File: config.mk
export PLATFORM = ihp-sg13g2
export DESIGN_NAME = ex_operand_stage
export DESIGN_NICKNAME = d
export VERILOG_FILES = /design/src/rtl/ex_pkg.sv /design/src/rtl/ex_operand_stage_fwd_mux.sv /design/src/rtl/ex_operand_stage.sv
export SDC_FILE = /design/constraint.sdc
export NUM_CORES = 1
export LEC_CHECK = 0
export BUFFER_PORTS_ARGS = -buffer_cell sg13g2_buf_4
export CAP_MARGIN = 20
export CORE_MARGIN = 25
export CORE_UTILIZATION = 45
export DETAILED_ROUTE_END_ITERATION = 7
export PLACE_DENSITY = 0.77
export SYNTH_ARGS = -nofsm -noshare
export SYNTH_HDL_FRONTEND = slang
export SYNTH_SLANG_ARGS = --single-unit
File: constraint.sdc
create_clock -name clk -period 1.7 [get_ports clk]
set_input_delay 0.17 -clock clk [delete_from_list [all_inputs] [get_ports clk]]
set_output_delay 0.17 -clock clk [all_outputs]
set_load 0.1 [all_outputs]
File: src/rtl/ex_pkg.sv
`default_nettype none
// ============================================================================
//  Module      : ex_pkg
//  Description : Shared widths, operand bundle and constants for the EX
//                operand-preparation stage.
//  Revision    : 1.0 - initial release
// ============================================================================
package ex_pkg;

    localparam int EX_WIDTH = 16;
    localparam int EX_RAW   = 4;

    localparam logic [EX_RAW-1:0] REG_ZERO = '0;

    // One slot of the output/skid storage: exactly what the adder consumes.
    typedef struct packed {
        logic [EX_WIDTH-1:0] x;
        logic [EX_WIDTH-1:0] y;
        logic                op;
        logic [EX_RAW-1:0]   dest;
    } operand_t;

endpackage
`default_nettype wire

File: src/rtl/ex_operand_stage_fwd_mux.sv
`default_nettype none
// ============================================================================
//  Module      : fwd_mux
//  Description : Per-operand forwarding select; EX/MEM beats MEM/WB and
//                register zero is never forwarded.
//  Revision    : 1.0 - initial release
// ============================================================================
module fwd_mux
    import ex_pkg::*;
#(
    parameter int WIDTH = ex_pkg::EX_WIDTH,
    parameter int RAW   = ex_pkg::EX_RAW
) (
    input  logic [RAW-1:0]   src_addr,
    input  logic [WIDTH-1:0] reg_data,
    input  logic             exmem_we,
    input  logic [RAW-1:0]   exmem_rd,
    input  logic [WIDTH-1:0] exmem_data,
    input  logic             memwb_we,
    input  logic [RAW-1:0]   memwb_rd,
    input  logic [WIDTH-1:0] memwb_data,
    output logic [WIDTH-1:0] fwd_data,
    output logic             fwd_hit
);

    logic w_nonzero;
    logic w_exmem_hit;
    logic w_memwb_hit;

    always_comb begin
        w_nonzero   = (src_addr != REG_ZERO);
        w_exmem_hit = exmem_we && (exmem_rd == src_addr) && w_nonzero;
        w_memwb_hit = memwb_we && (memwb_rd == src_addr) && w_nonzero;
        fwd_hit     = w_exmem_hit || w_memwb_hit;
        if (w_exmem_hit) begin
            fwd_data = exmem_data;
        end else if (w_memwb_hit) begin
            fwd_data = memwb_data;
        end else begin
            fwd_data = reg_data;
        end
    end

endmodule
`default_nettype wire

File: src/rtl/ex_operand_stage.sv
`default_nettype none
// ============================================================================
//  Module      : ex_operand_stage
//  Description : Forwarding, Y select and subtract pre-inversion in front of
//                the ripple adder, registered behind a 2-entry skid buffer.
//                Optional macro EX_OPERAND_FWD_CNT_EN adds fwd_cnt output.
//  Revision    : 1.0 - initial release
// ============================================================================
module ex_operand_stage
    import ex_pkg::*;
#(
    parameter int WIDTH = ex_pkg::EX_WIDTH,
    parameter int RAW   = ex_pkg::EX_RAW
) (
    input  logic             clk,
    input  logic             rst_n,
    input  logic             flush,
    input  logic             in_valid,
    output logic             in_ready,
    input  logic [RAW-1:0]   rs_addr,
    input  logic [RAW-1:0]   rt_addr,
    input  logic [WIDTH-1:0] rs_data,
    input  logic [WIDTH-1:0] rt_data,
    input  logic [WIDTH-1:0] imm,
    input  logic             alu_src,
    input  logic             sub,
    input  logic [RAW-1:0]   dest_in,
    input  logic             exmem_we,
    input  logic             memwb_we,
    input  logic [RAW-1:0]   exmem_rd,
    input  logic [RAW-1:0]   memwb_rd,
    input  logic [WIDTH-1:0] exmem_data,
    input  logic [WIDTH-1:0] memwb_data,
    output logic             out_valid,
    input  logic             out_ready,
    output logic [WIDTH-1:0] x_out,
    output logic [WIDTH-1:0] y_out,
    output logic             op_out,
`ifdef EX_OPERAND_FWD_CNT_EN
    output logic [15:0]      fwd_cnt,
`endif
    output logic [RAW-1:0]   dest_out
);

    logic [WIDTH-1:0] w_rs_fwd;
    logic [WIDTH-1:0] w_rt_fwd;
    logic             w_rs_hit;
    logic             w_rt_hit;
    logic [WIDTH-1:0] w_yb;
    logic             w_accept;
    operand_t         w_new;

    operand_t r_prim;
    operand_t r_skid;
    logic     r_prim_valid;
    logic     r_skid_valid;
    logic     r_in_ready;

    operand_t w_prim_nxt;
    operand_t w_skid_nxt;
    logic     w_prim_valid_nxt;
    logic     w_skid_valid_nxt;

    fwd_mux #(.WIDTH(WIDTH), .RAW(RAW)) u_fwd_rs (
        .src_addr   (rs_addr),
        .reg_data   (rs_data),
        .exmem_we   (exmem_we),
        .exmem_rd   (exmem_rd),
        .exmem_data (exmem_data),
        .memwb_we   (memwb_we),
        .memwb_rd   (memwb_rd),
        .memwb_data (memwb_data),
        .fwd_data   (w_rs_fwd),
        .fwd_hit    (w_rs_hit)
    );

    fwd_mux #(.WIDTH(WIDTH), .RAW(RAW)) u_fwd_rt (
        .src_addr   (rt_addr),
        .reg_data   (rt_data),
        .exmem_we   (exmem_we),
        .exmem_rd   (exmem_rd),
        .exmem_data (exmem_data),
        .memwb_we   (memwb_we),
        .memwb_rd   (memwb_rd),
        .memwb_data (memwb_data),
        .fwd_data   (w_rt_fwd),
        .fwd_hit    (w_rt_hit)
    );

    // The adder only uses OP as carry-in, so subtraction needs Y inverted here.
    always_comb begin
        w_accept = in_valid && r_in_ready;
        w_yb     = alu_src ? imm : w_rt_fwd;
        w_new.x    = w_rs_fwd;
        w_new.y    = sub ? ~w_yb : w_yb;
        w_new.op   = sub;
        w_new.dest = dest_in;
    end

    always_comb begin
        w_prim_nxt       = r_prim;
        w_skid_nxt       = r_skid;
        w_prim_valid_nxt = r_prim_valid;
        w_skid_valid_nxt = r_skid_valid;
        if (flush) begin
            w_prim_valid_nxt = 1'b0;
            w_skid_valid_nxt = 1'b0;
        end else if (!r_prim_valid || out_ready) begin
            if (r_skid_valid) begin
                // Oldest entry advances first; a same-cycle accept refills the skid.
                w_prim_nxt       = r_skid;
                w_prim_valid_nxt = 1'b1;
                if (w_accept) begin
                    w_skid_nxt       = w_new;
                    w_skid_valid_nxt = 1'b1;
                end else begin
                    w_skid_valid_nxt = 1'b0;
                end
            end else if (w_accept) begin
                w_prim_nxt       = w_new;
                w_prim_valid_nxt = 1'b1;
            end else begin
                w_prim_valid_nxt = 1'b0;
            end
        end else if (w_accept) begin
            w_skid_nxt       = w_new;
            w_skid_valid_nxt = 1'b1;
        end
    end

    always_ff @(posedge clk) begin
        if (!rst_n) begin
            r_prim       <= '0;
            r_skid       <= '0;
            r_prim_valid <= 1'b0;
            r_skid_valid <= 1'b0;
            r_in_ready   <= 1'b1;
        end else begin
            r_prim       <= w_prim_nxt;
            r_skid       <= w_skid_nxt;
            r_prim_valid <= w_prim_valid_nxt;
            r_skid_valid <= w_skid_valid_nxt;
            r_in_ready   <= ~w_skid_valid_nxt;
        end
    end

`ifdef EX_OPERAND_FWD_CNT_EN
    logic [15:0] r_fwd_cnt;

    always_ff @(posedge clk) begin
        if (!rst_n) begin
            r_fwd_cnt <= '0;
        end else if (w_accept && (w_rs_hit || w_rt_hit) && (r_fwd_cnt != 16'hFFFF)) begin
            r_fwd_cnt <= r_fwd_cnt + 16'd1;
        end
    end

    assign fwd_cnt = r_fwd_cnt;
`else
    logic w_unused_fwd;
    assign w_unused_fwd = w_rs_hit | w_rt_hit;
`endif

    assign in_ready  = r_in_ready;
    assign out_valid = r_prim_valid;
    assign x_out     = r_prim.x;
    assign y_out     = r_prim.y;
    assign op_out    = r_prim.op;
    assign dest_out  = r_prim.dest;

endmodule
`default_nettype wire

==> implementation parameters, run 1 <==
Parameter                              Value

Layout
  Syn-to-layout area delta ... 36.7%
  Number of filler instances in the final layout ... 1151
  Proportion of layout cells with a drive suffix above 1 ... 0.177
  Area of combinational cells with multiple inputs ... 5320 µm²
  Antenna Diode Count ... 0
  Final #Nets ... 1088
  Final Instance Count excl. Fillers ... 980
  Reg area ... 3770 µm²

Clock network
  Hold buffer count at CTS ... 0
  Inserted Clock Buffers ... 17
  Cts repair resizes ... 0
  Max Root-Sink Buffers ... 2
  Number of levels in the clock H-tree ... 4
  Post-CTS Setup Repair Bufs ... 0
  Clock sink count ... 77
  Clock-pin slew reported for the worst setup and hold paths after clock tree synthesis ... 0.03 ns
  Clock Tree Root ... sg13g2_buf_8
  Clock latency reported for the late side of the worst-skew pair ... 0.30 ns
  CTS tree ... built

Worst setup path
  Worst reg2reg endpoint ... y_out[4]
  Worst flop-to-flop path startpoint ... r_skid_valid
  Data arrival time of the critical path ... 1.70 ns
  Internal reg-to-reg setup slack ... 0.14 ns
  Crit path required time ... 1.84 ns
  Startpoint class of the critical path ... register
  Critical path capture point type ... register
  Depth of the most critical reg-to-reg path ... 8
  Setup CP Type ... register to register
  Top fanout value on the critical path ... 8

Global route
  Grt total ovfl ... 0
  Number of antenna violations at the first check in global routing ... 0
  Pin count of the biggest net entering global routing ... 17
  GRT Total Usage ... 0.0956
  Number of global-route vias before repair ... 6125
  First-pass GRT wire length ... 42000 µm

Hold path
  Worst hold path class ... input port to register
  Instance count along the most critical hold path ... 3
  Worst Hold End ... r_skid[0]
  Worst Hold Launch ... dest_in[0]

STA
  Number of max-fanout violations in the final report ... 1
  Setup tns final ... 0 ns
  Max Fclk ... 0.641 GHz
  Count of endpoints failing setup in the final report ... 0
  Worst slew pin tran ... 0.284 ns
  Final-report max-slew violation count ... 0
  Final worst-path cycle share ... 0.918
  Min Clock Period, post-route ... 1.56 ns
  Clock tree skew after final layout ... 0.00606 ns
  Total count of hold-check failures in the final report ... 0
  Normalized max-slew margin ... 0.887
  Setup repair after global routing missed its margin ... false

Route
  Detailed Route Iter0 Violations ... 383
  Detail Route Antenna Nets ... 0
  Via/cell ratio ... 6.07
  Wire length per cell ... 28.4 µm
  Via Count ... 5944
  DR pass1 iterations ... 5
  Total routed wirelength ... 27800 µm
  Number of design rule violations left after detail routing ... 0

Yosys
  Cell with the most instances after synthesis ... sg13g2_o21ai_1
  Commonest cells in the netlist ... sg13g2_o21ai_1 (84), sg13g2_dfrbpq_1 (77), sg13g2_a22oi_1 (64), sg13g2_a21oi_1 (58), sg13g2_nor2_1 (58)
  #FFs+latches synth ... 77
  Cell taking the most area after synthesis ... sg13g2_dfrbpq_1
  Post-Synthesis Cells ... 706
  Biggest area contributors in the synthesized netlist ... sg13g2_dfrbpq_1 (38%), sg13g2_o21ai_1 (7.8%), sg13g2_a22oi_1 (7.1%)
  Most instantiated flip-flop cell in the synthesis netlist ... sg13g2_dfrbpq_1
  Count of distinct cell types in the synthesized netlist ... 31
  Syn. warnings ... 1
  Average instance area after synthesis ... 13.9 µm²
  Sequential share of the synthesized area ... 0.384
  Post-synthesis instance area ... 9820 µm²
  Top-area cell type share of the netlist area ... 0.384

Pwr
  Lkg Pwr ... 563 nW
  Int Power ... 0.00432 W
  Reported net switching power ... 0.00128 W
  Worst VDD drop ... 7.09 mV
  Part of the power in combinational logic ... 0.177
  Clk pwr share ... 0.363
  Switching share of power ... 0.229
  Flop pwr share ... 0.460
  Pwr per Cell Area ... 418 nW/µm²

Placed design
  Final RePlAce weighted congestion ... 0.591
  Placed cells ... 960
  Port Buffers ... 147
  Post-detail-place hpwl ... 23300 µm

Outcome
  Failing checks ... max-fanout violations
  Outcome ... finished, violations left

Floorplan
  Core Region ... 21100 µm²
  Initial standard-cell utilization of the core ... 0.466
  Count of boundary I/O pins ... 148
  Rows ... 38
  Vertical die dimension ... 198 µm
  Overall die area ... 39100 µm²
  Horiz. Die Dim ... 198 µm
  Well Taps ... 0

Flow run
  MaxCap Viol Count ... 0
==> routing by layer <==
layer	wire [µm]	share of wire	global-route usage	up-vias
Metal2	12700	0.46	0.216	2708
Metal4	1210	0.043	0.00295	0
Metal1	-	-	-	3051
Metal3	13900	0.50	0.168	185
Metal5	0	0	0	-
==> logic make-up (layout without fill, tap and decap cells) <==
| group | after synthesis | in the layout | share of synthesized area |
|---|---|---|---|
| AOI/OAI and AO/OA | 221 | 221 | 0.221 |
| xor gates and xnor gates | 46 | 46 | 0.0680 |
| DFF | 77 | 77 | 0.384 |
| buffers and inverters | 91 | 289 | 0.0737 |
| muxes | 8 | 8 | 0.0148 |
| other | 1 | 77 | 0.000739 |
| and+or+nand+nor | 262 | 262 | 0.237 |
==> cells in the final DEF (no fill, tap or decap), drive strengths merged <==
| master | synthesis | final |
|---|---|---|
| nor2b | 8 | 8 |
| a221oi | 1 | 1 |
| dfrbpq | 77 | 77 |
| nand4 | 17 | 17 |
| or3 | 17 | 17 |
| inv | 20 | 23 |
| nor3 | 34 | 34 |
| tiehi | 1 | 77 |
| a22oi | 64 | 64 |
| nand2 | 50 | 50 |
| and2 | 2 | 2 |
| and4 | 1 | 1 |
| a21o | 14 | 14 |
| a21oi | 58 | 58 |
| or2 | 17 | 17 |
| buf | 71 | 266 |
| mux2 | 8 | 8 |
| nand3 | 47 | 47 |
| xnor2 | 28 | 28 |
| xor2 | 18 | 18 |
| nor2 | 58 | 58 |
| nand3b | 2 | 2 |
| nor4 | 3 | 3 |
| o21ai | 84 | 84 |
| or4 | 2 | 2 |
| nand2b | 4 | 4 |
==> layout make-up <==
cell class / count / area share
Sequential cell: 77 / 0.281
Timing Repair Buffer: 249 / 0.216
Inverter: 20 / 0.00811
Multi-Input combinational cell: 537 / 0.396
Tie cell: 77 / 0.0416
Clock inverter: 3 / 0.00122
Clock buffer: 17 / 0.0558
==> power by group through the flow <==
stage / Combinational [W] / Sequential, W / Clock [W]
after floorplan: 0.000374 / 0.00283 / 0
final: 0.000995 / 0.00258 / 0.00203
after detailed placement: 0.000984 / 0.00260 / 0
after global routing: 0.00106 / 0.00258 / 0.00213
after global placement: 0.000972 / 0.00260 / 0
after CTS: 0.000990 / 0.00258 / 0.00206
==> state kept, by name (all words and copies together) (netlist names) <==
| name | count |
|---|---|
| dest_out | 4 |
| in_ready | 1 |
| op_out | 1 |
| out_valid | 1 |
| r_skid | 37 |
| r_skid_valid | 1 |
| x_out | 16 |
| y_out | 16 |
==> worst max-delay path, cell delays in order (launching register included) <==
cell	delay [ns]
sg13g2_dfrbpq_1	0.24
sg13g2_a21oi_1	0.07
sg13g2_nor3_1	0.16
sg13g2_buf_2	0.16
sg13g2_buf_1	0.18
sg13g2_nor2_1	0.08
sg13g2_nor3_1	0.21
sg13g2_nand3_1	0.13
sg13g2_o21ai_1	0.16
==> per-stage QoR <==
| step | util | setup slack [ns] | instance area [µm²] | hold WS, ns | total power [W] |
|---|---|---|---|---|---|
| 5_1_grt | 0.636 | 0.0223 | 13400 | 0.0310 | 0.00578 |
| 3_3_place_gp | 0.600 | 0.164 | 12700 | 0.287 | 0.00357 |
| 3_5_place_dp | 0.600 | 0.140 | 12700 | 0.292 | 0.00358 |
| 6_report | 0.636 | 0.139 | 13400 | 0.0467 | 0.00561 |
| 2_1_floorplan | - | 0.210 | 10400 | 0.276 | 0.00321 |
| 4_1_cts | 0.636 | 0.144 | 13400 | 0.0257 | 0.00563 |
==> how the worst max path moves through the flow <==
stage                       from    endpoint  cells after the start
floorplan               in_ready  r_skid[10]                      7
global placement        in_valid    y_out[4]                      9
detailed placement     out_ready    y_out[4]                      9
CTS                 r_skid_valid    y_out[4]                      8
global route        r_skid_valid    y_out[4]                      8
finish              r_skid_valid    y_out[4]                      8
Power figures use the tool's default switching activity.
==> inputs of run 2 (changes only) <==
- CELL_PAD_IN_SITES_DETAIL_PLACEMENT: not set -> 0
- CELL_PAD_IN_SITES_GLOBAL_PLACEMENT: not set -> 1
- PLACE_DENSITY: 0.77 -> 0.95
==> run 2 against run 1 <==
Against the previous run: the flow still finishes with violations (max-fanout violations); critical path depth shrank 2; cell area shrank 0.26%; cell count shrank 0.51%; die area is the same; worst hold slack gained 0.00066 ns; sequential cell count is the same; count of clock-buffer cells in the layout is the same; critical path type unchanged; non-clock buffer count shrank 5.
==> implementation parameters, run 2 (synthesized netlist as in run 1, its figures left out) <==
Parameter                              Value

Worst setup path
  Startpoint class of the critical path ... register
  Critical path capture point type ... register
  Setup CP Type ... register to register
  Crit path required time ... 1.87 ns
  Highest-delay cell along the critical path ... sg13g2_nand3b_1
  Peak per-stage delay on the critical path ... 0.33 ns
  Ordered cell list for the critical path ... nand2_1, nor4_2, nand3b_1, buf_1, nand4_1, o21ai_1
  Data arrival time of the critical path ... 1.69 ns
  Top fanout value on the critical path ... 8

Global route
  Grt total ovfl ... 0
  First-pass GRT wire length ... 42700 µm
  Pin count of the biggest net entering global routing ... 17
  Number of global-route vias before repair ... 6110
  GRT Total Usage ... 0.0970
  Number of antenna violations at the first check in global routing ... 0

Route
  Metal4 wire length ... 1310 µm
  Metal3 layer wire length in the routed design ... 13700 µm
  Via Count ... 6158
  Detail Route Antenna Nets ... 0
  Detailed Route Iter0 Violations ... 437
  Metal2 WL ... 13400 µm
  Total routed wirelength ... 28400 µm
  DR pass1 iterations ... 5
  Number of design rule violations left after detail routing ... 0
  Via/cell ratio ... 6.32
  Wire length per cell ... 29.2 µm

Layout
  Number of filler instances in the final layout ... 1136
  Final Instance Count excl. Fillers ... 975
  Final #Nets ... 1083
  Syn-to-layout area delta ... 36.4%
  Reg area ... 3770 µm²
  Antenna Diode Count ... 0
  Area of combinational cells with multiple inputs ... 5320 µm²
  Leading cell type in the layout, fill and taps excluded ... sg13g2_buf_4
  Proportion of layout cells with a drive suffix above 1 ... 0.183
  Max FFs per register ... 37
  Highest-count cells in the layout ignoring fill and taps ... sg13g2_buf_4 (149), sg13g2_buf_1 (87), sg13g2_o21ai_1 (84)
  Register ranked first by flip-flop count ... r_skid

Clock network
  Post-CTS Setup Repair Bufs ... 0
  Clock latency reported for the late side of the worst-skew pair ... 0.30 ns
  CTS tree ... built
  Clock sink count ... 77
  Number of levels in the clock H-tree ... 4
  Max Root-Sink Buffers ... 2
  Clock-pin slew reported for the worst setup and hold paths after clock tree synthesis ... 0.03 ns
  Inserted Clock Buffers ... 17
  Clock Tree Root ... sg13g2_buf_8

STA
  Worst slew pin tran ... 0.367 ns
  Total count of hold-check failures in the final report ... 0
  Count of endpoints failing setup in the final report ... 0
  Final worst-path cycle share ... 0.893
  Max Fclk ... 0.659 GHz
  Normalized max-slew margin ... 0.853
  Min Clock Period, post-route ... 1.52 ns
  Final-report max-slew violation count ... 0
  Number of max-fanout violations in the final report ... 1
  Setup repair after global routing missed its margin ... false
  Setup tns final ... 0 ns
  Clock tree skew after final layout ... 0.0117 ns

Placed design
  Post-detail-place hpwl ... 23700 µm
  Placed cells ... 955
  Port Buffers ... 147
  Final RePlAce weighted congestion ... 0.601

Pwr
  Lkg Pwr ... 565 nW
  Pwr per Cell Area ... 418 nW/µm²
  Worst VDD drop ... 24.3 mV

Flow run
  MaxCap Viol Count ... 0

Floorplan
  Core Region ... 21100 µm²
  Count of boundary I/O pins ... 148
  Well Taps ... 0
  Rows ... 38
  Vertical die dimension ... 198 µm
  Overall die area ... 39100 µm²
  Horiz. Die Dim ... 198 µm
  Initial standard-cell utilization of the core ... 0.466

Hold path
  Worst hold path class ... input port to register

Outcome
  Failing checks ... max-fanout violations
  Outcome ... finished, violations left
==> run 2: changes by cell type in the layout (fill, tap and decap cells not counted), sizes merged <==
cell / previous run / this run
buf: 266 / 261
==> run 2: report_power, final <==
part	switching [W]	internal (W)
logic	0.000634	0.000355
clock network	0.000611	0.00141
registers	0.0000313	0.00255
==> run 2: final timing paths <==
path | from | endpoint | slack (ns) | cells past startpoint
setup / recovery | in_ready | y_out[9] | 0.18 | 6
hold / removal | dest_in[1] | r_skid[1] | 0.05 | 3
setup reg to reg | in_ready | y_out[9] | 0.18 | 6
hold reg to reg | r_skid[0] | r_skid[0] | 0.31 | 2
==> run 2: timing repair <==
item                                    4_1_cts  5_1_grt
hold buffers                                  0        0
hold endpoints to repair                      0        0
resized for setup                             0        1
endpoints found under the setup margin        0        4
==> run 2: routing by layer <==
layer	global-route usage	vias up	part of all wire
Metal1	-	3029	-
Metal2	0.226	2871	0.47
Metal3	0.168	256	0.48
Metal4	0.000453	2	0.046
Metal5	0	-	0.0013
==> run 2: cell type report <==
| cell class | instances | share of cell area |
|---|---|---|
| Multi-Input combinational cell | 537 | 0.397 |
| Sequential cell | 77 | 0.282 |
| Timing Repair Buffer | 244 | 0.214 |
| Clock buffer | 17 | 0.0559 |
| Tie cell | 77 | 0.0417 |
| Inverter | 20 | 0.00813 |
| Clock inverter | 3 | 0.00122 |
==> run 2: per-stage QoR <==
stage	setup WS (ns)	power [W]	area [µm²]	hold WS [ns]	utilization
finish	0.182	0.00560	13400	0.0473	0.635
global route	0.0326	0.00576	13400	0.0199	0.635
CTS	0.154	0.00561	13400	0.0318	0.635
detailed placement	0.135	0.00358	12600	0.297	0.598
global placement	0.216	0.00356	12600	0.287	0.598
floorplan	0.210	0.00321	10400	0.276	-
==> run 2: critical path: cells and delay by family (launching register included) <==
family	cells	cell delay, ns
compound gates	1	0.06
buf+inv	1	0.25
flops	1	0.21
simple gates	4	0.86
==> inputs of run 3 (changes only) <==
- CORE_ASPECT_RATIO: not set -> 1.5
- GPL_TIMING_DRIVEN: not set -> 0
==> run 3 against run 2 <==
Against the previous run: via count down 1.9%; combinational power barely moved; setup slack worse by 0.031 ns; clock skew fell by 0.0080 ns; sequential power about the same; clock power about the same; global-route usage increased by 0.24 points; routed wire length up 2.3%; first-iteration DRC count shrank 8.9%; the run still ends with max-fanout violations unresolved; utilization grew 0.35 points; total power up 0.29%; critical endpoint is now x_out[9]; highest routed layer unchanged; non-clock buffer count increased by 24; largest cell class unchanged.
==> implementation parameters, run 3 (synthesized netlist as in run 1, its figures left out) <==
Parameter                              Value

Outcome
  Outcome ... finished, violations left
  Failing checks ... max-fanout violations

Global route
  Pin count of the biggest net entering global routing ... 17
  First-pass GRT wire length ... 43100 µm
  Grt total ovfl ... 0
  GRT Total Usage ... 0.0995
  Number of global-route vias before repair ... 5847
  Number of antenna violations at the first check in global routing ... 0

Worst setup path
  Crit path required time ... 1.86 ns
  Peak per-stage delay on the critical path ... 0.21 ns
  Most frequent cell on the critical path ... sg13g2_buf_2
  Buf+Inv Stages, Crit Path ... 6
  Top fanout value on the critical path ... 8
  Critical path capture point type ... register
  Ordered cell list for the critical path ... buf_2, a21oi_1, nor3_1, buf_2, buf_2, buf_2, buf_1, buf_1, o21ai_1, a21oi_1
  Setup CP Type ... register to register
  Data arrival time of the critical path ... 1.71 ns
  Depth of the most critical reg-to-reg path ... 10
  Kind of cell adding the most delay to the critical path ... buffers and inverters
  Highest-delay cell along the critical path ... sg13g2_buf_1
  WP depth ... 10
  Startpoint class of the critical path ... register

Placed design
  Final RePlAce weighted congestion ... 0.578
  Pre-CTS WS ... -0.0351 ns
  Post-detail-place hpwl ... 24600 µm
  Port Buffers ... 143
  Placed cell areas ... 12800 µm²

STA
  Worst slew pin tran ... 0.366 ns
  Worst setup slack after layout ... 0.152 ns
  Total count of hold-check failures in the final report ... 0
  Final-report max-slew violation count ... 0
  Normalized max-slew margin ... 0.854
  Setup repair after global routing missed its margin ... false
  Clock tree skew after final layout ... 0.00375 ns
  Count of endpoints failing setup in the final report ... 0
  Min Clock Period, post-route ... 1.55 ns
  Max Fclk ... 0.646 GHz
  Final worst-path cycle share ... 0.911
  Number of max-fanout violations in the final report ... 1

Floorplan
  Overall die area ... 39400 µm²
  Vertical die dimension ... 231 µm
  Core Region ... 21300 µm²
  Rows ... 47
  Initial standard-cell utilization of the core ... 0.461
  Horiz. Die Dim ... 171 µm
  Well Taps ... 0
  Count of boundary I/O pins ... 148

Layout
  Area of combinational cells with multiple inputs ... 5320 µm²
  Syn-to-layout area delta ... 38.6%
  Antenna Diode Count ... 0
  Leading cell type in the layout, fill and taps excluded ... sg13g2_buf_4
  Number of filler instances in the final layout ... 1192
  Proportion of layout cells with a drive suffix above 1 ... 0.183
  Max FFs per register ... 37
  Register ranked first by flip-flop count ... r_skid
  Highest-count cells in the layout ignoring fill and taps ... sg13g2_buf_4 (147), sg13g2_buf_1 (105), sg13g2_o21ai_1 (84)
  Final Instance Area ... 13600 µm²
  Final #Nets ... 1107
  Reg area ... 3770 µm²

Hold path
  Instance count along the most critical hold path ... 3
  Worst hold path class ... input port to register

Clock network
  Clock sink count ... 77
  Inserted Clock Buffers ... 17
  Number of levels in the clock H-tree ... 4
  Max Root-Sink Buffers ... 2
  Clock Tree Root ... sg13g2_buf_8
  Post-CTS Setup Repair Bufs ... 0
  Clock latency reported for the late side of the worst-skew pair ... 0.29 ns
  CTS tree ... built
  Clock-pin slew reported for the worst setup and hold paths after clock tree synthesis ... 0.03 ns
  Hold buffer count at CTS ... 0

Pwr
  Clk pwr share ... 0.361
  PnR Total Power ... 0.00561 W
  Part of the power in combinational logic ... 0.180
  Lkg Pwr ... 558 nW
  Flop pwr share ... 0.460
  Reported net switching power ... 0.00128 W
  Int Power ... 0.00433 W
  Pwr per Cell Area ... 412 nW/µm²
  Worst VDD drop ... 9.78 mV
  Switching share of power ... 0.228

Route
  Wire length per cell ... 29.1 µm
  Detail Route Antenna Nets ... 0
  Metal4 wire length ... 2460 µm
  Metal2 WL ... 14900 µm
  Metal3 layer wire length in the routed design ... 11700 µm
  DR pass1 iterations ... 4
  Total routed wirelength ... 29100 µm
  Number of design rule violations left after detail routing ... 0
  Via/cell ratio ... 6.05
  Detailed Route Iter0 Violations ... 398
  Via Count ... 6041

Flow run
  MaxCap Viol Count ... 0
==> run 3: changes by cell type in the layout (fill, tap and decap cells not counted), sizes merged <==
| cell | change |
|---|---|
| buf | +24 |
==> run 3: worst reg2reg max path, stage delays in order (launching register included) <==
cell,delay [ns]
sg13g2_dfrbpq_1,0.17
sg13g2_buf_2,0.12
sg13g2_a21oi_1,0.07
sg13g2_nor3_1,0.09
sg13g2_buf_2,0.15
sg13g2_buf_2,0.13
sg13g2_buf_2,0.15
sg13g2_buf_1,0.16
sg13g2_buf_1,0.21
sg13g2_o21ai_1,0.09
sg13g2_a21oi_1,0.09
==> run 3: through the flow <==
stage | utilization | hold slack (ns) | instances | setup TNS (ns)
floorplan | - | 0.276 | 782 | 0
global placement | 0.584 | 0.287 | 925 | 0
detailed placement | 0.602 | 0.297 | 979 | -0.0406
CTS | 0.638 | 0.0312 | 999 | 0
global route | 0.638 | 0.0280 | 999 | 0
finish | 0.638 | 0.0515 | 999 | 0
==> run 3: metal layers <==
metal,vias up,part of all wire,track usage
Metal1,3074,-,-
Metal2,2704,0.51,0.255
Metal3,256,0.40,0.143
Metal4,7,0.084,0.0124
Metal5,-,0.0012,0
==> run 3: worst paths after layout <==
check | startpoint | end | slack [ns]
worst min-delay path | dest_in[0] | r_skid[0] | 0.05
worst min register to register | r_skid[4] | r_skid[4] | 0.30
worst max register to register | r_skid_valid | x_out[9] | 0.15
worst max-delay path | r_skid_valid | x_out[9] | 0.15
==> run 3: final cells by class <==
class	instances	share of cell area
multi-input combinational	537	0.391
clock inverter	3	0.00120
tie	77	0.0411
inverter	20	0.00800
buffer	71	0.0452
timing repair buffer	197	0.181
sequential	77	0.277
clock buffer	17	0.0551
==> run 3: power groups by stage <==
stage / Clock (W) / Combinational, W / Sequential [W]
after floorplan: 0 / 0.000374 / 0.00283
after global placement: 0 / 0.000966 / 0.00260
after detailed placement: 0 / 0.000999 / 0.00260
after CTS: 0.00205 / 0.00100 / 0.00258
after global routing: 0.00212 / 0.00108 / 0.00259
final: 0.00202 / 0.00101 / 0.00258
==> run 3: what timing repair did <==
item | 4_1_cts | 5_1_grt
resized for setup | 0 | 1
setup endpoints to repair | 0 | 8
hold endpoints to repair | 0 | 0
